$ cat config.mk
export PLATFORM = ihp-sg13g2
export DESIGN_NAME = hps_cmd_ctrl
export DESIGN_NICKNAME = d
export VERILOG_FILES = /design/src/rtl/hps_cmd_pkg.sv /design/src/rtl/rsp_byte_fifo.sv /design/src/rtl/hps_cmd_ctrl.sv
export SDC_FILE = /design/constraint.sdc
export NUM_CORES = 1
export LEC_CHECK = 0
export BUFFER_PORTS_ARGS = -buffer_cell sg13g2_buf_2
export CAP_MARGIN = 15
export CORE_ASPECT_RATIO = 0.5
export CORE_MARGIN = 30
export CORE_UTILIZATION = 34
export CTS_BUF_LIST = sg13g2_buf_16
export CTS_CLUSTER_DIAMETER = 40
export CTS_CLUSTER_SIZE = 6
export DETAILED_ROUTE_END_ITERATION = 8
export HOLD_SLACK_MARGIN = 0.05
export REMOVE_ABC_BUFFERS = 1
export SLEW_MARGIN = 20
export SYNTH_ARGS = -nofsm -noshare
export SYNTH_HDL_FRONTEND = slang
export SYNTH_SLANG_ARGS = --single-unit
$ cat constraint.sdc
create_clock -name clk -period 1.4 [get_ports clk]
set_input_delay 0.14 -clock clk [delete_from_list [all_inputs] [get_ports clk]]
set_output_delay 0.14 -clock clk [all_outputs]
set_load 0.005 [all_outputs]
$ cat src/rtl/hps_cmd_pkg.sv
`default_nettype none
// ============================================================================
//  Module   : hps_cmd_pkg
//  Purpose  : Shared types and constants for the HPS command controller:
//             command field layout, special opcodes, status bit positions
//             and the controller state enumeration.
//  Revision : 1.0 - initial release
// ============================================================================
package hps_cmd_pkg;

  // Command word layout: [17:15] opcode, [14:0] operand
  localparam int CMD_W  = 18;
  localparam int OPC_W  = 3;
  localparam int OPD_W  = 15;
  localparam int DATA_W = 8;
  localparam int STAT_W = 3;

  // Opcodes handled locally; everything else is forwarded to the engine
  localparam logic [OPC_W-1:0] OP_NOP       = 3'b000;
  localparam logic [OPC_W-1:0] OP_READ_NEXT = 3'b111;

  // Bit positions inside rsp_status
  localparam int ST_DONE = 0;
  localparam int ST_BUSY = 1;
  localparam int ST_ERR  = 2;

  typedef enum logic [1:0] {
    IDLE     = 2'd0,
    EXEC     = 2'd1,
    WAIT_ENG = 2'd2,
    RESPOND  = 2'd3
  } state_t;

  // True for opcodes that must be sequenced through the processing engine
  function automatic logic is_engine_op(input logic [OPC_W-1:0] op);
    return (op != OP_NOP) && (op != OP_READ_NEXT);
  endfunction

endpackage
`default_nettype wire

$ cat src/rtl/rsp_byte_fifo.sv
`default_nettype none
// ============================================================================
//  Module   : rsp_byte_fifo
//  Purpose  : Circular result-byte buffer with first-word-fall-through read.
//             A push into a full buffer is dropped; a pop from an empty one
//             is ignored. flush empties the buffer in one cycle.
//  Revision : 1.0 - initial release
// ============================================================================
module rsp_byte_fifo #(
  parameter int RES_DEPTH = 4,
  parameter int DATA_W    = 8
) (
  input  logic              clk,
  input  logic              reset,
  input  logic              push,
  input  logic              pop,
  input  logic              flush,
  input  logic [DATA_W-1:0] din,
  output logic [DATA_W-1:0] dout,
  output logic              empty,
  output logic              full
);

  localparam int PTR_W = (RES_DEPTH > 1) ? $clog2(RES_DEPTH) : 1;
  localparam logic [PTR_W-1:0] c_ptr_one   = 1;
  localparam logic [PTR_W:0]   c_cnt_one   = 1;
  localparam logic [PTR_W:0]   c_cnt_depth = (PTR_W+1)'(RES_DEPTH);

  logic [DATA_W-1:0] r_mem [RES_DEPTH];
  logic [PTR_W-1:0]  r_wr_ptr;
  logic [PTR_W-1:0]  r_rd_ptr;
  logic [PTR_W:0]    r_count;

  logic w_do_push;
  logic w_do_pop;

  assign empty     = (r_count == '0);
  assign full      = (r_count == c_cnt_depth);
  assign w_do_push = push && !full;
  assign w_do_pop  = pop && !empty;
  assign dout      = r_mem[r_rd_ptr];

  // Storage array; contents are don't-care while the buffer is empty
  always_ff @(posedge clk) begin
    if (w_do_push && !flush) begin
      r_mem[r_wr_ptr] <= din;
    end
  end

  // Pointers wrap naturally because the depth is a power of two
  always_ff @(posedge clk or posedge reset) begin
    if (reset) begin
      r_wr_ptr <= '0;
      r_rd_ptr <= '0;
      r_count  <= '0;
    end else if (flush) begin
      r_wr_ptr <= '0;
      r_rd_ptr <= '0;
      r_count  <= '0;
    end else begin
      if (w_do_push) begin
        r_wr_ptr <= r_wr_ptr + c_ptr_one;
      end
      if (w_do_pop) begin
        r_rd_ptr <= r_rd_ptr + c_ptr_one;
      end
      if (w_do_push && !w_do_pop) begin
        r_count <= r_count + c_cnt_one;
      end else if (w_do_pop && !w_do_push) begin
        r_count <= r_count - c_cnt_one;
      end
    end
  end

endmodule
`default_nettype wire

$ cat src/rtl/hps_cmd_ctrl.sv
`default_nettype none
// ============================================================================
//  Module   : hps_cmd_ctrl
//  Purpose  : Command controller between the HPS PIO ports and the FPGA
//             processing engine. Accepts an 18-bit command on a four-phase
//             level strobe, runs NOP / READ_NEXT locally, sequences engine
//             opcodes through a start/done handshake, buffers result bytes
//             and returns them one per READ_NEXT with done/busy/error flags.
//  Options  : define CMD_TIMEOUT_EN to enable the engine watchdog
//             (TIMEOUT_CYCLES) and the eng_abort pulse.
//  Revision : 1.0 - initial release
// ============================================================================
module hps_cmd_ctrl
  import hps_cmd_pkg::*;
#(
  parameter int RES_DEPTH      = 4,
  parameter int TIMEOUT_CYCLES = 1000000
) (
  input  logic              clk,
  input  logic              reset,
  input  logic [CMD_W-1:0]  cmd_word,
  input  logic              cmd_valid,
  output logic [DATA_W-1:0] rsp_data,
  output logic [STAT_W-1:0] rsp_status,
  output logic              eng_start,
  output logic [OPC_W-1:0]  eng_opcode,
  output logic [OPD_W-1:0]  eng_operand,
  output logic              eng_abort,
  input  logic              eng_done,
  input  logic              eng_err,
  input  logic              res_valid,
  input  logic [DATA_W-1:0] res_data
);

  state_t            r_state;
  logic              r_cmd_q;
  logic              r_done;
  logic              r_busy;
  logic              r_err;
  logic              r_ovf;
  logic              r_start;
  logic [OPC_W-1:0]  r_opcode;
  logic [OPD_W-1:0]  r_operand;
  logic [DATA_W-1:0] r_rsp_data;

  logic              w_accept;
  logic              w_push;
  logic              w_pop;
  logic              w_flush;
  logic              w_ovf_now;
  logic              w_tmo_hit;
  logic [DATA_W-1:0] w_fifo_dout;
  logic              w_empty;
  logic              w_full;

  // Rising edge of the HPS strobe, only honoured while idle
  assign w_accept  = (r_state == IDLE) && cmd_valid && !r_cmd_q;
  // Buffer traffic is confined to EXEC (pop/flush) and WAIT_ENG (push)
  assign w_push    = (r_state == WAIT_ENG) && res_valid;
  assign w_pop     = (r_state == EXEC) && (r_opcode == OP_READ_NEXT);
  assign w_flush   = (r_state == EXEC) && is_engine_op(r_opcode);
  assign w_ovf_now = w_push && w_full;

  rsp_byte_fifo #(
    .RES_DEPTH (RES_DEPTH),
    .DATA_W    (DATA_W)
  ) u_fifo (
    .clk   (clk),
    .reset (reset),
    .push  (w_push),
    .pop   (w_pop),
    .flush (w_flush),
    .din   (res_data),
    .dout  (w_fifo_dout),
    .empty (w_empty),
    .full  (w_full)
  );

`ifdef CMD_TIMEOUT_EN
  localparam int TMO_W = $clog2(TIMEOUT_CYCLES + 1);
  localparam logic [TMO_W-1:0] c_tmo_last = TMO_W'(TIMEOUT_CYCLES - 1);
  localparam logic [TMO_W-1:0] c_tmo_one  = 1;

  logic [TMO_W-1:0] r_tmo_cnt;
  logic             r_abort;

  // eng_done in the expiry cycle wins over the watchdog
  assign w_tmo_hit = (r_state == WAIT_ENG) && !eng_done && (r_tmo_cnt == c_tmo_last);
  assign eng_abort = r_abort;

  // Watchdog: cleared on entry to WAIT_ENG, counts every cycle spent there
  always_ff @(posedge clk or posedge reset) begin
    if (reset) begin
      r_tmo_cnt <= '0;
      r_abort   <= 1'b0;
    end else begin
      r_abort <= w_tmo_hit;
      if (r_state != WAIT_ENG) begin
        r_tmo_cnt <= '0;
      end else begin
        r_tmo_cnt <= r_tmo_cnt + c_tmo_one;
      end
    end
  end
`else
  assign w_tmo_hit = 1'b0;
  assign eng_abort = 1'b0;
`endif

  // Strobe history; resets high so a strobe held through reset is ignored
  always_ff @(posedge clk or posedge reset) begin
    if (reset) begin
      r_cmd_q <= 1'b1;
    end else begin
      r_cmd_q <= cmd_valid;
    end
  end

  // Main sequencer with registered status, start pulse and response byte
  always_ff @(posedge clk or posedge reset) begin
    if (reset) begin
      r_state    <= IDLE;
      r_done     <= 1'b0;
      r_busy     <= 1'b0;
      r_err      <= 1'b0;
      r_ovf      <= 1'b0;
      r_start    <= 1'b0;
      r_opcode   <= '0;
      r_operand  <= '0;
      r_rsp_data <= '0;
    end else begin
      r_start <= 1'b0;
      case (r_state)
        IDLE: begin
          if (w_accept) begin
            r_opcode  <= cmd_word[CMD_W-1 -: OPC_W];
            r_operand <= cmd_word[OPD_W-1:0];
            r_err     <= 1'b0;
            r_state   <= EXEC;
          end
        end
        EXEC: begin
          if (r_opcode == OP_NOP) begin
            r_done  <= 1'b1;
            r_state <= RESPOND;
          end else if (r_opcode == OP_READ_NEXT) begin
            if (!w_empty) begin
              r_rsp_data <= w_fifo_dout;
            end else begin
              r_err <= 1'b1;
            end
            r_done  <= 1'b1;
            r_state <= RESPOND;
          end else begin
            r_ovf   <= 1'b0;
            r_start <= 1'b1;
            r_busy  <= 1'b1;
            r_state <= WAIT_ENG;
          end
        end
        WAIT_ENG: begin
          if (eng_done) begin
            // A byte dropped in this very cycle still counts as overflow
            r_err   <= eng_err | r_ovf | w_ovf_now;
            r_busy  <= 1'b0;
            r_done  <= 1'b1;
            r_state <= RESPOND;
          end else begin
            if (w_ovf_now) begin
              r_ovf <= 1'b1;
            end
            if (w_tmo_hit) begin
              r_err   <= 1'b1;
              r_busy  <= 1'b0;
              r_done  <= 1'b1;
              r_state <= RESPOND;
            end
          end
        end
        RESPOND: begin
          if (!cmd_valid) begin
            r_done  <= 1'b0;
            r_state <= IDLE;
          end
        end
        default: begin
          r_state <= IDLE;
        end
      endcase
    end
  end

  assign rsp_data            = r_rsp_data;
  assign rsp_status[ST_DONE] = r_done;
  assign rsp_status[ST_BUSY] = r_busy;
  assign rsp_status[ST_ERR]  = r_err;
  assign eng_start           = r_start;
  assign eng_opcode          = r_opcode;
  assign eng_operand         = r_operand;

endmodule
`default_nettype wire

$ cat ihp-sg13g2_excerpts/config.mk
# From ihp-sg13g2/config.mk (excerpt)
# A value set with ?= is a default, which the design's own settings replace.
export DONT_USE_CELLS += \
sg13g2_lgcp_1 \
sg13g2_sighold \
sg13g2_slgcp_1 \
sg13g2_dfrbp_2
export MIN_ROUTING_LAYER    ?= Metal2
export MAX_ROUTING_LAYER    ?= Metal5
$ cat ihp-sg13g2_excerpts/tech.lef
# From ihp-sg13g2/lef/sg13g2_tech.lef (excerpt)
LAYER Metal1
  TYPE ROUTING ;
  DIRECTION HORIZONTAL ;
  PITCH 0.42 ;
  WIDTH 0.16 ;
END Metal1
LAYER Metal2
  TYPE ROUTING ;
  DIRECTION VERTICAL ;
  PITCH 0.48 ;
  WIDTH 0.20 ;
END Metal2
LAYER Metal3
  TYPE ROUTING ;
  DIRECTION HORIZONTAL ;
  PITCH 0.42 ;
  WIDTH 0.20 ;
END Metal3
LAYER Metal4
  TYPE ROUTING ;
  DIRECTION VERTICAL ;
  PITCH 0.48 ;
  WIDTH 0.20 ;
END Metal4
LAYER Metal5
  TYPE ROUTING ;
  DIRECTION HORIZONTAL ;
  PITCH 0.42 ;
  WIDTH 0.20 ;
END Metal5
# From ihp-sg13g2/lef/sg13g2_stdcell.lef (excerpt)
SITE CoreSite
  CLASS CORE ;
  SIZE 0.48 BY 3.78 ;
END CoreSite
$ cat ihp-sg13g2_excerpts/setRC.tcl
# From ihp-sg13g2/setRC.tcl (excerpt)
# Resistance in kohm and capacitance in pF, per um of wire. Final timing uses extracted values instead.
set_layer_rc -layer Metal2 -resistance 2.53519E-03 -capacitance 1.69121E-04
set_layer_rc -layer Metal3 -resistance 1.54329E-03 -capacitance 1.82832E-04
set_layer_rc -layer Metal4 -resistance 6.31424E-04 -capacitance 1.66454E-04
set_layer_rc -layer Metal5 -resistance 6.84051E-04 -capacitance 8.57431E-05
set_wire_rc -signal -resistance 2.07259E-03 -capacitance 1.73072E-04
set_wire_rc -clock -resistance 2.48603E-03 -capacitance 1.44812E-04
$ cat ihp-sg13g2_excerpts/cells.lib
/* An excerpt, not the whole library; the values are those that the flow read. Cells: for some kinds
   of gate, the type with the most total area after synthesis of run 1. Some cells of the worst
   setup path after layout of run 1 are included. Some of that path's arcs have their delay table,
   with only the index points near the path's slews and loads. Of an arc's conditions, only those
   that set its delay on the path are kept. The other tables are samples, cut to their first index
   points. Other cells, attributes and tables are omitted. */
/* ihp-sg13g2/lib/sg13g2_stdcell_typ_1p20V_25C.lib */
library (sg13g2_stdcell_typ_1p20V_25C) {
  delay_model : table_lookup;
  capacitive_load_unit (1,pf);
  leakage_power_unit : "1pW";
  time_unit : "1ns";
  voltage_unit : "1V";
  nom_temperature : 25;
  nom_voltage : 1.2;
  operating_conditions (sg13g2_stdcell_typ_1p20V_25C) {
    process : 1;
    temperature : 25;
    voltage : 1.2;
  }
  lu_table_template (TIMING_DELAY_7x7ds1) {
    variable_1 : input_net_transition;
    variable_2 : total_output_net_capacitance;
  }
  power_lut_template (passive_POWER_7x1ds1) {
    variable_1 : input_transition_time;
  }
  cell (sg13g2_a21oi_2) {
    area : 14.5152;
    pin (Y) {
      direction : "output";
      function : "!((A1*A2)+B1)";
      max_capacitance : 0.6;
      timing () {
        related_pin : "B1";
        timing_sense : negative_unate;
        timing_type : combinational;
        when : "(A1 * !A2)";
        cell_rise (TIMING_DELAY_7x7ds1) {
          index_1 ("0.0186, 0.0966, 0.174");
          index_2 ("0.001, 0.0468");
          values ( \
            "0.0401992, 0.177198", \
            "0.0660543, 0.212434", \
            "0.0811689, 0.246335" \
          );
        }
      }
    }
    pin (A1) {
      direction : "input";
      capacitance : 0.00581304;
    }
    pin (A2) {
      direction : "input";
      capacitance : 0.00608028;
    }
    pin (B1) {
      direction : "input";
      capacitance : 0.00564011;
    }
  }
  cell (sg13g2_buf_1) {
    area : 7.2576;
    pin (X) {
      direction : "output";
      function : "A";
      max_capacitance : 0.3;
      timing () {
        related_pin : "A";
        timing_sense : positive_unate;
        timing_type : combinational;
        cell_fall (TIMING_DELAY_7x7ds1) {
          index_1 ("0.0966, 0.174, 0.3294");
          index_2 ("0.039, 0.0648");
          values ( \
            "0.177085, 0.234525", \
            "0.198522, 0.256115", \
            "0.229552, 0.287209" \
          );
        }
      }
    }
    pin (A) {
      direction : "input";
      capacitance : 0.00226339;
    }
  }
  cell (sg13g2_buf_4) {
    area : 14.5152;
    pin (X) {
      direction : "output";
      function : "A";
      max_capacitance : 1.2;
      timing () {
        related_pin : "A";
        timing_sense : positive_unate;
        timing_type : combinational;
        cell_fall (TIMING_DELAY_7x7ds1) {
          index_1 ("0.0186, 0.0966, 0.174");
          index_2 ("0.001, 0.0936, 0.156");
          values ( \
            "0.0624446, 0.126646, 0.162059", \
            "0.0998451, 0.165055, 0.200625", \
            "0.124525, 0.191821, 0.227359" \
          );
        }
      }
    }
    pin (A) {
      direction : "input";
      capacitance : 0.00370215;
    }
  }
  cell (sg13g2_dfrbpq_1) {
    area : 48.9888;
    cell_leakage_power : 510.516;
    pin (Q) {
      direction : "output";
      function : "IQ";
      max_capacitance : 0.3;
      timing () {
        related_pin : "CLK";
        timing_sense : non_unate;
        timing_type : rising_edge;
        cell_fall (TIMING_DELAY_7x7ds1) {
          index_1 ("0.0186, 0.0966, 0.174");
          index_2 ("0.001, 0.0234");
          values ( \
            "0.154285, 0.209118", \
            "0.191894, 0.246853", \
            "0.217177, 0.272107" \
          );
        }
      }
    }
    pin (CLK) {
      direction : "input";
      capacitance : 0.00276968;
      internal_power () {
        rise_power (passive_POWER_7x1ds1) {
          index_1 ("0.0186, 0.0966, 0.174");
          values ( \
            "0.0110468, 0.0106605, 0.0106869" \
          );
        }
      }
    }
    pin (D) {
      direction : "input";
      capacitance : 0.00141962;
    }
    pin (RESET_B) {
      direction : "input";
      capacitance : 0.00508666;
    }
    ff (IQ,IQN) {
      clear : "RESET_B'";
      clocked_on : "CLK";
      next_state : "D";
    }
  }
  cell (sg13g2_inv_1) {
    area : 5.4432;
    cell_leakage_power : 63.0032;
    pin (Y) {
      direction : "output";
      function : "!(A)";
      max_capacitance : 0.3;
    }
    pin (A) {
      direction : "input";
      capacitance : 0.00286745;
    }
  }
  cell (sg13g2_mux2_1) {
    area : 18.144;
    cell_leakage_power : 246.339;
    pin (X) {
      direction : "output";
      function : "(!S*A0)+(S*A1)";
      max_capacitance : 0.3;
      timing () {
        related_pin : "S";
        timing_sense : negative_unate;
        timing_type : combinational;
        when : "(A0 * !A1)";
        cell_rise (TIMING_DELAY_7x7ds1) {
          index_1 ("0.0966, 0.174, 0.3294, 0.6408");
          index_2 ("0.001, 0.0234");
          values ( \
            "0.148863, 0.218209", \
            "0.169573, 0.238893", \
            "0.198968, 0.268352", \
            "0.239616, 0.309238" \
          );
        }
      }
    }
    pin (A0) {
      direction : "input";
      capacitance : 0.00278055;
    }
    pin (A1) {
      direction : "input";
      capacitance : 0.00288461;
    }
    pin (S) {
      direction : "input";
      capacitance : 0.00505031;
    }
  }
  cell (sg13g2_nand3_1) {
    area : 9.072;
    cell_leakage_power : 87.1848;
    pin (Y) {
      direction : "output";
      function : "!(A*B*C)";
      max_capacitance : 0.3;
    }
    pin (A) {
      direction : "input";
      capacitance : 0.00287977;
    }
    pin (B) {
      direction : "input";
      capacitance : 0.00300949;
    }
    pin (C) {
      direction : "input";
      capacitance : 0.00297917;
    }
  }
  cell (sg13g2_nand3b_1) {
    area : 12.7008;
    pin (Y) {
      direction : "output";
      function : "!(!A_N*B*C)";
      max_capacitance : 0.3;
      timing () {
        related_pin : "A_N";
        timing_sense : positive_unate;
        timing_type : combinational;
        cell_fall (TIMING_DELAY_7x7ds1) {
          index_1 ("0.0186, 0.0966");
          index_2 ("0.001, 0.0234, 0.039");
          values ( \
            "0.0761481, 0.214057, 0.307378", \
            "0.107709, 0.245637, 0.339225" \
          );
        }
      }
      timing () {
        related_pin : "B";
        timing_sense : negative_unate;
        timing_type : combinational;
        cell_fall (TIMING_DELAY_7x7ds1) {
          index_1 ("0.0186, 0.0966, 0.174, 0.3294");
          index_2 ("0.001, 0.0234");
          values ( \
            "0.0562315, 0.19242", \
            "0.0810279, 0.225939", \
            "0.0980159, 0.25704", \
            "0.121287, 0.31072" \
          );
        }
      }
    }
    pin (A_N) {
      direction : "input";
      capacitance : 0.00222256;
    }
    pin (B) {
      direction : "input";
      capacitance : 0.00297309;
    }
    pin (C) {
      direction : "input";
      capacitance : 0.00298984;
    }
  }
  cell (sg13g2_o21ai_1) {
    area : 9.072;
    cell_leakage_power : 126.64;
    pin (Y) {
      direction : "output";
      function : "!((A1+A2)*B1)";
      max_capacitance : 0.3;
    }
    pin (A1) {
      direction : "input";
      capacitance : 0.00337155;
    }
    pin (A2) {
      direction : "input";
      capacitance : 0.0033406;
    }
    pin (B1) {
      direction : "input";
      capacitance : 0.00320963;
    }
  }
}
# Use of the excerpt's cells after synthesis of run 1
[synth_cell_usage]
columns = ["lib_cell", "count", "area_um2"]
rows = [
  ["dfrbpq_1", 73, 3576.2],
  ["mux2_1", 58, 1052.4],
  ["o21ai_1", 9, 81.6],
  ["nand3_1", 7, 63.5],
  ["inv_1", 11, 59.9],
  ["buf_1", 7, 50.8],
  ["nand3b_1", 4, 50.8],
  ["a21oi_2", 1, 14.5],
  ["buf_4", 1, 14.5],
  ["types not in the excerpt (20)", 60, 818.2],
  ["total", 231, 5782.4],
]

# Cell delays on the worst setup path of the routed design of run 1
# Extracted parasitics: loads include the wires, and delays are computed at the effective capacitance, not at the whole load.
[layout_path_start]
kind = "reg2reg"
launch_clock_arrival_ns = 0.2082
[layout_arcs]
columns = ["lib_cell", "pins", "edges", "wire_delay_in_ns", "input_slew_ns", "load_cap_pF", "arc_delay_ns"]
rows = [
  ["dfrbpq_1", "CLK to Q", "rise to fall", 0.0000, 0.0233, 0.0224, 0.2087],
  ["nand3b_1", "A_N to Y", "fall to fall", 0.0003, 0.0762, 0.0067, 0.1344],
  ["buf_4", "A to X", "fall to fall", 0.0001, 0.0806, 0.0238, 0.1080],
  ["a21oi_2", "B1 to Y", "fall to rise", 0.0004, 0.0336, 0.0232, 0.1122],
  ["nand3b_1", "B to Y", "rise to fall", 0.0002, 0.1187, 0.0083, 0.1344],
  ["buf_1", "A to X", "fall to fall", 0.0001, 0.1000, 0.0580, 0.2196],
  ["mux2_1", "S to X", "fall to rise", 0.0002, 0.1834, 0.0050, 0.1838],
]
[layout_path_end]
arrival_ns = 1.3107
required_ns = 1.4920
slack_ns = 0.1814

==> results of run 1 <==
-- cell usage after synthesis (3+ instances only) --
cell type	count
a21o_1	3
o21ai_1	9
mux2_1	58
nand3_1	7
a21oi_1	6
nand2_1	7
inv_1	11
dfrbpq_1	73
buf_2	6
a22oi_1	3
nand3b_1	4
mux4_1	8
buf_1	7
xnor2_1	3
nor2_1	7
-- per-layer routing --
metal   up-vias  global-route usage [%]  wire (um)
Metal2      973                    11.2       7030
Metal1     1112                       -          -
Metal3       13                    5.67       4000
Metal5        -                       0          0
Metal4        0                       0         39
-- power groups by stage --
stage	clock network (uW)	registers, uW	logic (uW)
final	2460	4410	1580
after CTS	2500	4410	1590
after global placement	0	4400	1530
after floorplan	0	4360	970
after global routing	2580	4480	1720
after detailed placement	0	4420	1570
-- what timing repair did --
item                                    4_1_cts  5_1_grt
endpoints found under the setup margin        0        8
setup buffers                                 0        2
gates resized for setup                       0        0
-- worst paths after layout --
check	to	cells after the start	from	slack [ns]
worst min-delay path	r_cmd_q	2	cmd_valid	0.09
min in group asynchronous	eng_opcode[0]	2	reset	0.28
worst max register to register	u_fifo.r_mem[1][1]	6	r_state[0]	0.18
max in group asynchronous	eng_operand[11]	4	reset	0.71
worst min register to register	r_ovf	2	r_ovf	0.29
worst max-delay path	u_fifo.r_mem[1][1]	6	r_state[0]	0.18
-- registers in the layout (all words and copies together) (netlist names), 2 cells and up --
| register | cells |
|---|---|
| u_fifo.r_wr_ptr | 2 |
| eng_opcode | 3 |
| rsp_data | 8 |
| u_fifo.r_mem | 32 |
| eng_operand | 15 |
| r_state | 2 |
| u_fifo.r_rd_ptr | 2 |
| u_fifo.r_count | 3 |
-- cells by family after synthesis --
family | Yosys count
buffers and inverters | 25
and+or+nand+nor | 40
xor gates and xnor gates | 3
other | 2
DFF | 73
AOI/OAI and AO/OA | 22
muxes | 66
-- metrics by stage --
stage / hold WS (ns) / cell area (um2)
2_1_floorplan: 0.191 / 5890
3_3_place_gp: 0.275 / 6600
3_5_place_dp: 0.283 / 6600
4_1_cts: 0.0709 / 7410
5_1_grt: 0.0679 / 7440
6_report: 0.0851 / 7440
-- layout make-up --
class | count | area (um2) | share of cell area, %
clock buffers | 17 | 771 | 10.4
repair buffers | 84 | 738 | 9.93
tie cells | 33 | 240 | 3.22
multi-input cells | 131 | 2010 | 27.1
inverters | 11 | 59.9 | 0.805
clock inverters | 7 | 38.1 | 0.512
flip-flops and latches | 73 | 3580 | 48.1
==> impl_metrics.env, run 1 <==
export IMPL_dieArea_um2=37200
export IMPL_setup_viol=0
export IMPL_worst_pin_slew_ns=0.284
export IMPL_ys_ff_latch=73
export IMPL_drt_iter0_markers=144
export IMPL_final_antenna_net_count=0
export IMPL_clockBufferDepth=2
export IMPL_h_tree_depth=4
export IMPL_drive_above_1_share_pct=24.4
export IMPL_post_route_period_util_pct=87.0
export IMPL_grt_overflow_total=0
export IMPL_n_tap_cell=0
export IMPL_critPathMaxFanout=8
export IMPL_finalNetCount=383
export IMPL_vias=2098
export IMPL_path_cells="nand3b_1 > buf_4 > a21oi_2 > nand3b_1 > buf_1 > mux2_1"
export IMPL_wl_per_cell_um=31.1
export IMPL_cts_hold_buf=0
export IMPL_synth_compound_area_share_pct=3.83
export IMPL_cp_top_family="buffers and inverters"
export IMPL_status="finished with violations"
export IMPL_die_w_um=244
export IMPL_p_per_area_nw_per_um2=1140
export IMPL_drcViolationCount=0
export IMPL_drv_slew=0
export IMPL_ys_flop_type="dfrbpq_1"
export IMPL_yosys_area_top_type="dfrbpq_1"
export IMPL_cp_common_cell="nand3b_1"
export IMPL_combPwrFrac_pct=18.7
export IMPL_power_total_uw=8440
export IMPL_synth_area_leaders="dfrbpq_1 62%, mux2_1 18%, mux4_1 5.3%"
export IMPL_skew_ns=0.00615
export IMPL_rows=24
export IMPL_drt_pre_antenna_iters=4
export IMPL_max_freq_mhz=821
export IMPL_fill_cells=948
export IMPL_portBuffers=61
export IMPL_cts_buffers=17
export IMPL_track_usage_pct=4.07
export IMPL_fin_cells=356
export IMPL_hold_viol=0
export IMPL_hpwl_mm=8.45
export IMPL_final_cell_mix="73 x dfrbpq_1, 67 x buf_2, 58 x mux2_1, 32 x tiehi, 18 x inv_1"
export IMPL_preCtsSetupSlack_ns=0.120
export IMPL_cts_sinks=73
export IMPL_hold_path_class="in2reg"
export IMPL_cpPeakStageDelay_ns=0.22
export IMPL_yosys_warnings=1
export IMPL_required_ns=1.49
export IMPL_root_buffer="buf_16"
export IMPL_cp_slowest_cell="buf_1"
export IMPL_via_per_inst=5.89
export IMPL_syn_area_per_cell_um2=25.0
export IMPL_yosysTopAreaCellShare_pct=61.8
export IMPL_clk_pin_slew_worst_paths_ns=0.02
export IMPL_power_leakage_uw=0.635
export IMPL_syn2layout_area_growth_pct=28.6
export IMPL_critPathLaunchType="register"
export IMPL_die_h_um=152
export IMPL_rsz0062_at_grt="false"
export IMPL_endpoint_kind="register"
export IMPL_power_share_clock_pct=29.2
export IMPL_routabilityCongestion=0.488
export IMPL_relSlewSlack_pct=88.7
export IMPL_seqPwrFrac_pct=52.2
export IMPL_syn_inst=231
export IMPL_cts_tree="done"
export IMPL_swShare_pct=20.0
export IMPL_drv_cap=0
export IMPL_synth_xor_xnor_area_share_pct=0.753
export IMPL_grt_max_degree=17
export IMPL_tns_ns=0
export IMPL_final_common_cell="dfrbpq_1"
export IMPL_core_um2=16700
export IMPL_critPathBufInv=2
export IMPL_netlist_area_um2=5780
export IMPL_synth_simple_area_share_pct=6.75
export IMPL_peakVddDrop_mv=6.78
export IMPL_drv_fanout=1
export IMPL_crit_type="reg2reg"
export IMPL_grt_pass1_vias=2297
export IMPL_antenna_cells=0
export IMPL_synth_distinct_cells=29
export IMPL_antenna_found_initial=0
export IMPL_dp_cells=330
export IMPL_wl_mm=11.1
export IMPL_grt_pass1_wl_mm=16.8
export IMPL_io_pins=63
export IMPL_layout_min_cycle_time_ns=1.22
export IMPL_p_int_uw=6750
export IMPL_yosysSeqAreaShare_pct=61.8
export IMPL_synth_comb_area_leader="multiplexers"
export IMPL_clk_latency_ns=0.21
export IMPL_initial_utilization_pct=34.7
export IMPL_muxShareOfSynthArea_pct=23.5
export IMPL_p_sw_uw=1690
export IMPL_crit_arrival_ns=1.31
export IMPL_fin_util_pct=44.6
export IMPL_violations="max-fanout violations"
export IMPL_setup_ws_ns=0.181
(Power assumes the default switching activity.)
==> inputs of run 2 (changes only) <==
==> constraint.sdc (replaced) <==
create_clock -name clk -period 1.4 [get_ports clk]
set_input_delay 0 -clock clk [delete_from_list [all_inputs] [get_ports clk]]
set_output_delay 0 -clock clk [all_outputs]
set_load 0.005 [all_outputs]
==> run 2 against run 1 <==
Effect of this change: the flow still finishes with violations (max-fanout violations); combinational power barely moved; clock power barely moved; critical path depth fell by 1; register-to-register slack got worse by 0.08 ns; sequential cell count did not move; utilization rose by 2.6 points; global-route usage barely moved; non-clock buffer count rose by 25.
==> impl_metrics.env, run 2 (synthesis gave the netlist of run 1 again) <==
export IMPL_drt_iter0_markers=155
export IMPL_final_antenna_net_count=0
export IMPL_drive_above_1_share_pct=23.1
export IMPL_initial_utilization_pct=34.7
export IMPL_syn2layout_area_growth_pct=36.1
export IMPL_setup_viol=0
export IMPL_worst_pin_slew_ns=0.331
export IMPL_hold_path_class="in2reg"
export IMPL_final_common_cell="dfrbpq_1"
export IMPL_rrSetupSlack_ns=0.1
export IMPL_clk_pin_slew_worst_paths_ns=0.02
export IMPL_status="finished with violations"
export IMPL_fill_cells=925
export IMPL_peakVddDrop_mv=14.5
export IMPL_h_tree_depth=4
export IMPL_antenna_cells=0
export IMPL_rsz0062_at_grt="false"
export IMPL_clk_latency_ns=0.21
export IMPL_grt_pass1_wl_mm=16.8
export IMPL_relSlewSlack_pct=86.8
export IMPL_placed_area_um2=6610
export IMPL_core_um2=16700
export IMPL_hpwl_mm=8.51
export IMPL_skew_ns=0.00236
export IMPL_critPathLaunchType="register"
export IMPL_max_freq_mhz=768
export IMPL_cts_hold_buf=28
export IMPL_vias=2179
export IMPL_rows=24
export IMPL_power_leakage_uw=0.614
export IMPL_drt_pre_antenna_iters=4
export IMPL_final_cell_mix="73 x dfrbpq_1, 68 x buf_2, 58 x mux2_1, 32 x tiehi, 28 x dlygate4sd3_1"
export IMPL_clockBufferDepth=2
export IMPL_p_per_area_nw_per_um2=1080
export IMPL_grt_overflow_total=0
export IMPL_dieArea_um2=37200
export IMPL_routabilityCongestion=0.488
export IMPL_die_h_um=152
export IMPL_layout_min_cycle_time_ns=1.30
export IMPL_grt_max_degree=17
export IMPL_hold_viol=0
export IMPL_crit_type="reg2reg"
export IMPL_holdWs_ns=0.0999
export IMPL_root_buffer="buf_16"
export IMPL_portBuffers=61
export IMPL_n_tap_cell=0
export IMPL_critPathMaxFanout=8
export IMPL_violations="max-fanout violations"
export IMPL_cts_buffers=17
export IMPL_crit_arrival_ns=1.39
export IMPL_cts_tree="done"
export IMPL_post_route_period_util_pct=93.0
export IMPL_post_cts_resized=0
export IMPL_io_pins=63
export IMPL_wl_mm=11.3
export IMPL_power_total_uw=8470
export IMPL_fin_cells=381
export IMPL_drcViolationCount=0
export IMPL_dp_cells=329
export IMPL_via_per_inst=5.72
export IMPL_cts_sinks=73
export IMPL_drv_fanout=1
export IMPL_drv_slew=0
export IMPL_required_ns=1.49
export IMPL_grt_pass1_vias=2335
export IMPL_die_w_um=244
export IMPL_stdcell_area_um2=7870
export IMPL_largest_register_ffs=32
export IMPL_antenna_found_initial=0
export IMPL_finalNetCount=408
export IMPL_track_usage_pct=4.11
export IMPL_regMostFlops="u_fifo.r_mem"
export IMPL_cts_setup_buffers=0
export IMPL_wl_per_cell_um=29.7
export IMPL_drv_cap=0
export IMPL_endpoint_kind="register"
export IMPL_tns_ns=0
-- run 2: final cells by class --
class                           instances  area (um2)  share of cell area, %
Tie cell                               33         240                   3.04
Clock inverter                          7        38.1                  0.484
Clock buffer                           17         771                   9.79
Multi-Input combinational cell        131        2010                   25.6
Sequential cell                        73        3580                   45.4
Timing Repair Buffer                  109        1180                   14.9
Inverter                               11        59.9                  0.761
-- run 2: critical path, stage by stage (launching register included) --
cell      delay (ns)
dfrbpq_1        0.23
nand3b_1        0.25
a21oi_2         0.20
nand3b_1        0.15
buf_2           0.19
mux2_1          0.16
-- run 2: power by group --
part / switching [uW] / internal [uW]
Clock: 706 / 1760
Combinational: 608 / 983
Sequential: 372 / 4040
Total: 1690 / 6780
-- run 2: worst paths after layout --
path	start	end	depth (start not counted)
min in group asynchronous	reset	eng_opcode[2]	2
hold / removal	eng_err	r_err	4
setup reg to reg	r_state[1]	u_fifo.r_mem[1][3]	5
hold reg to reg	r_ovf	r_ovf	2
max in group asynchronous	reset	eng_operand[7]	4
setup / recovery	r_state[1]	u_fifo.r_mem[1][3]	5
-- run 2: stage by stage --
stage               setup WS [ns]  utilization, %
finish                     0.0974            47.2
global route               0.0175            47.2
detailed placement          0.133            39.6
floorplan                -0.00707               -
CTS                         0.118            47.2
global placement            0.173            39.6
-- run 2: metal layers --
| layer | routed length (um) | part of all wire [%] | global-route usage [%] | vias up |
|---|---|---|---|---|
| Metal1 | - | - | - | 1151 |
| Metal3 | 4010 | 35 | 5.60 | 32 |
| Metal4 | 201 | 1.8 | 0.0923 | 0 |
| Metal2 | 7100 | 63 | 11.3 | 996 |
| Metal5 | 0 | 0 | 0 | - |
==> inputs of run 3 (changes only) <==
Settings changed: CORE_ASPECT_RATIO 0.5 to 1.75.
==> run 3 against run 2 <==
Effect of this change: the flow still finishes with violations (max-fanout violations); clock skew grew 0.0014 ns; combinational power grew 4%; sequential power shrank 1%; via count grew 2.1%; utilization grew 0.24 points; die area shrank 0.89%; register-to-register slack gained 0.04 ns; critical endpoint is now u_fifo.r_mem[3][7].
==> impl_metrics.env, run 3 (synthesis gave the netlist of run 1 again) <==
export IMPL_status="finished with violations"
export IMPL_violations="max-fanout violations"
export IMPL_crit_type="reg2reg"
export IMPL_via_per_inst=5.79
export IMPL_antenna_cells=0
export IMPL_endpoint_kind="register"
export IMPL_routabilityCongestion=0.560
export IMPL_hold_path_class="in2reg"
export IMPL_p_sw_uw=1680
export IMPL_drive_above_1_share_pct=22.7
export IMPL_n_tap_cell=0
export IMPL_clk_latency_ns=0.21
export IMPL_hpwl_mm=8.18
export IMPL_rsz0062_at_grt="false"
export IMPL_setup_viol=0
export IMPL_drv_fanout=1
export IMPL_relSlewSlack_pct=85.6
export IMPL_whs_endpoint="r_err"
export IMPL_h_tree_depth=4
export IMPL_power_leakage_uw=0.613
export IMPL_regMostFlops="u_fifo.r_mem"
export IMPL_p_per_area_nw_per_um2=1070
export IMPL_initial_utilization_pct=34.7
export IMPL_io_pins=63
export IMPL_crit_arrival_ns=1.35
export IMPL_antenna_found_initial=0
export IMPL_skew_ns=0.00371
export IMPL_track_usage_pct=4.25
export IMPL_grt_pass1_wl_mm=16.8
export IMPL_min_path_cells=4
export IMPL_cts_sinks=73
export IMPL_clk_pin_slew_worst_paths_ns=0.02
export IMPL_r2r_cells=5
export IMPL_fin_util_pct=47.4
export IMPL_rows=45
export IMPL_cts_setup_buffers=0
export IMPL_vias=2225
export IMPL_layout_min_cycle_time_ns=1.26
export IMPL_final_common_cell="dfrbpq_1"
export IMPL_r2r_start="r_state[0]"
export IMPL_syn2layout_area_growth_pct=36.6
export IMPL_finalNetCount=411
export IMPL_drv_slew=0
export IMPL_wl_per_cell_um=28.9
export IMPL_largest_register_ffs=32
export IMPL_max_freq_mhz=793
export IMPL_worst_pin_slew_ns=0.361
export IMPL_post_route_period_util_pct=90.1
export IMPL_drt_pre_antenna_iters=4
export IMPL_power_total_uw=8470
export IMPL_grt_pass1_vias=2388
export IMPL_grt_max_degree=17
export IMPL_p_int_uw=6800
export IMPL_peakVddDrop_mv=8.70
export IMPL_required_ns=1.49
export IMPL_core_um2=16700
export IMPL_cts_buffers=17
export IMPL_critPathLaunchType="register"
export IMPL_combPwrFrac_pct=19.5
export IMPL_drv_cap=0
export IMPL_drcViolationCount=0
export IMPL_power_share_clock_pct=29.1
export IMPL_rrSetupSlack_ns=0.14
export IMPL_rr_endpoint="u_fifo.r_mem[3][7]"
export IMPL_swShare_pct=19.8
export IMPL_final_cell_mix="73 x dfrbpq_1, 67 x buf_2, 58 x mux2_1, 32 x tiehi, 28 x dlygate4sd3_1"
export IMPL_hold_viol=0
export IMPL_die_w_um=159
export IMPL_wl_mm=11.1
export IMPL_fill_cells=912
export IMPL_placed_area_um2=6640
export IMPL_grt_overflow_total=0
export IMPL_die_h_um=233
export IMPL_root_buffer="buf_16"
export IMPL_worstHoldStart="eng_err"
export IMPL_drt_iter0_markers=63
export IMPL_dieArea_um2=36900
export IMPL_critPathMaxFanout=8
export IMPL_final_antenna_net_count=0
export IMPL_seqPwrFrac_pct=51.4
export IMPL_clockBufferDepth=2
export IMPL_portBuffers=61
export IMPL_cts_tree="done"
export IMPL_stdcell_area_um2=7900
==> run 3: cell count changes in the layout (fill, tap and decap cells not counted) <==
cell / previous run / this run
buf_2: 68 / 67
buf_1: 12 / 16
buf_4: 1 / 0
buf_8: 0 / 1
==> run 3: area by class of cell <==
| type | count | area (um2) | share of cell area [%] |
|---|---|---|---|
| multi-input combinational | 131 | 2010 | 25.5 |
| clock buffer | 17 | 771 | 9.76 |
| timing repair buffer | 112 | 1200 | 15.2 |
| inverter | 11 | 59.9 | 0.758 |
| tie | 33 | 240 | 3.03 |
| clock inverter | 7 | 38.1 | 0.482 |
| sequential | 73 | 3580 | 45.3 |
==> run 3: critical path: stages, from the launching register on <==
cell      delay, ns
dfrbpq_1       0.19
nand3b_1       0.25
a21oi_2        0.19
nand3_1        0.11
buf_1          0.23
mux2_1         0.18
==> run 3: how the worst max path moves through the flow <==
| stage | start | to | slack, ns | cells after the start |
|---|---|---|---|---|
| 2_1_floorplan | r_state[0] | rsp_data[0] | -0.007 | 3 |
| 3_3_place_gp | eng_opcode[1] | rsp_data[3] | 0.18 | 4 |
| 3_5_place_dp | r_state[0] | u_fifo.r_mem[3][4] | 0.16 | 5 |
| 4_1_cts | r_state[0] | u_fifo.r_mem[3][4] | 0.12 | 5 |
| 5_1_grt | r_state[0] | u_fifo.r_mem[3][7] | 0.04 | 5 |
| 6_report | r_state[0] | u_fifo.r_mem[3][7] | 0.14 | 5 |
==> run 3: stage by stage <==
step	instances	worst slack, ns	setup TNS (ns)	hold WS (ns)
2_1_floorplan	248	-0.00707	-0.0565	0.0508
3_3_place_gp	332	0.176	0	0.153
3_5_place_dp	332	0.162	0	0.162
4_1_cts	384	0.122	0	0.0886
5_1_grt	384	0.0412	0	0.0785
6_report	384	0.139	0	0.0950
==> run 3: repair_timing <==
item                                   in CTS  in global routing
hold buffers                               28                  0
endpoints found under the hold margin      54                  0
resized for setup                           0                  0
==> run 3: layer usage <==
| layer | wire [um] | GRT usage (%) |
|---|---|---|
| Metal5 | 0 | 0 |
| Metal4 | 98 | 0 |
| Metal3 | 5490 | 7.19 |
| Metal2 | 5510 | 10.1 |
==> run 3: power by group through the flow <==
stage	logic [uW]	clock network, uW	registers, uW
3_3_place_gp	1580	0	4370
6_report	1650	2470	4360
5_1_grt	1810	2590	4430
3_5_place_dp	1610	0	4380
4_1_cts	1670	2510	4360
2_1_floorplan	970	0	4360
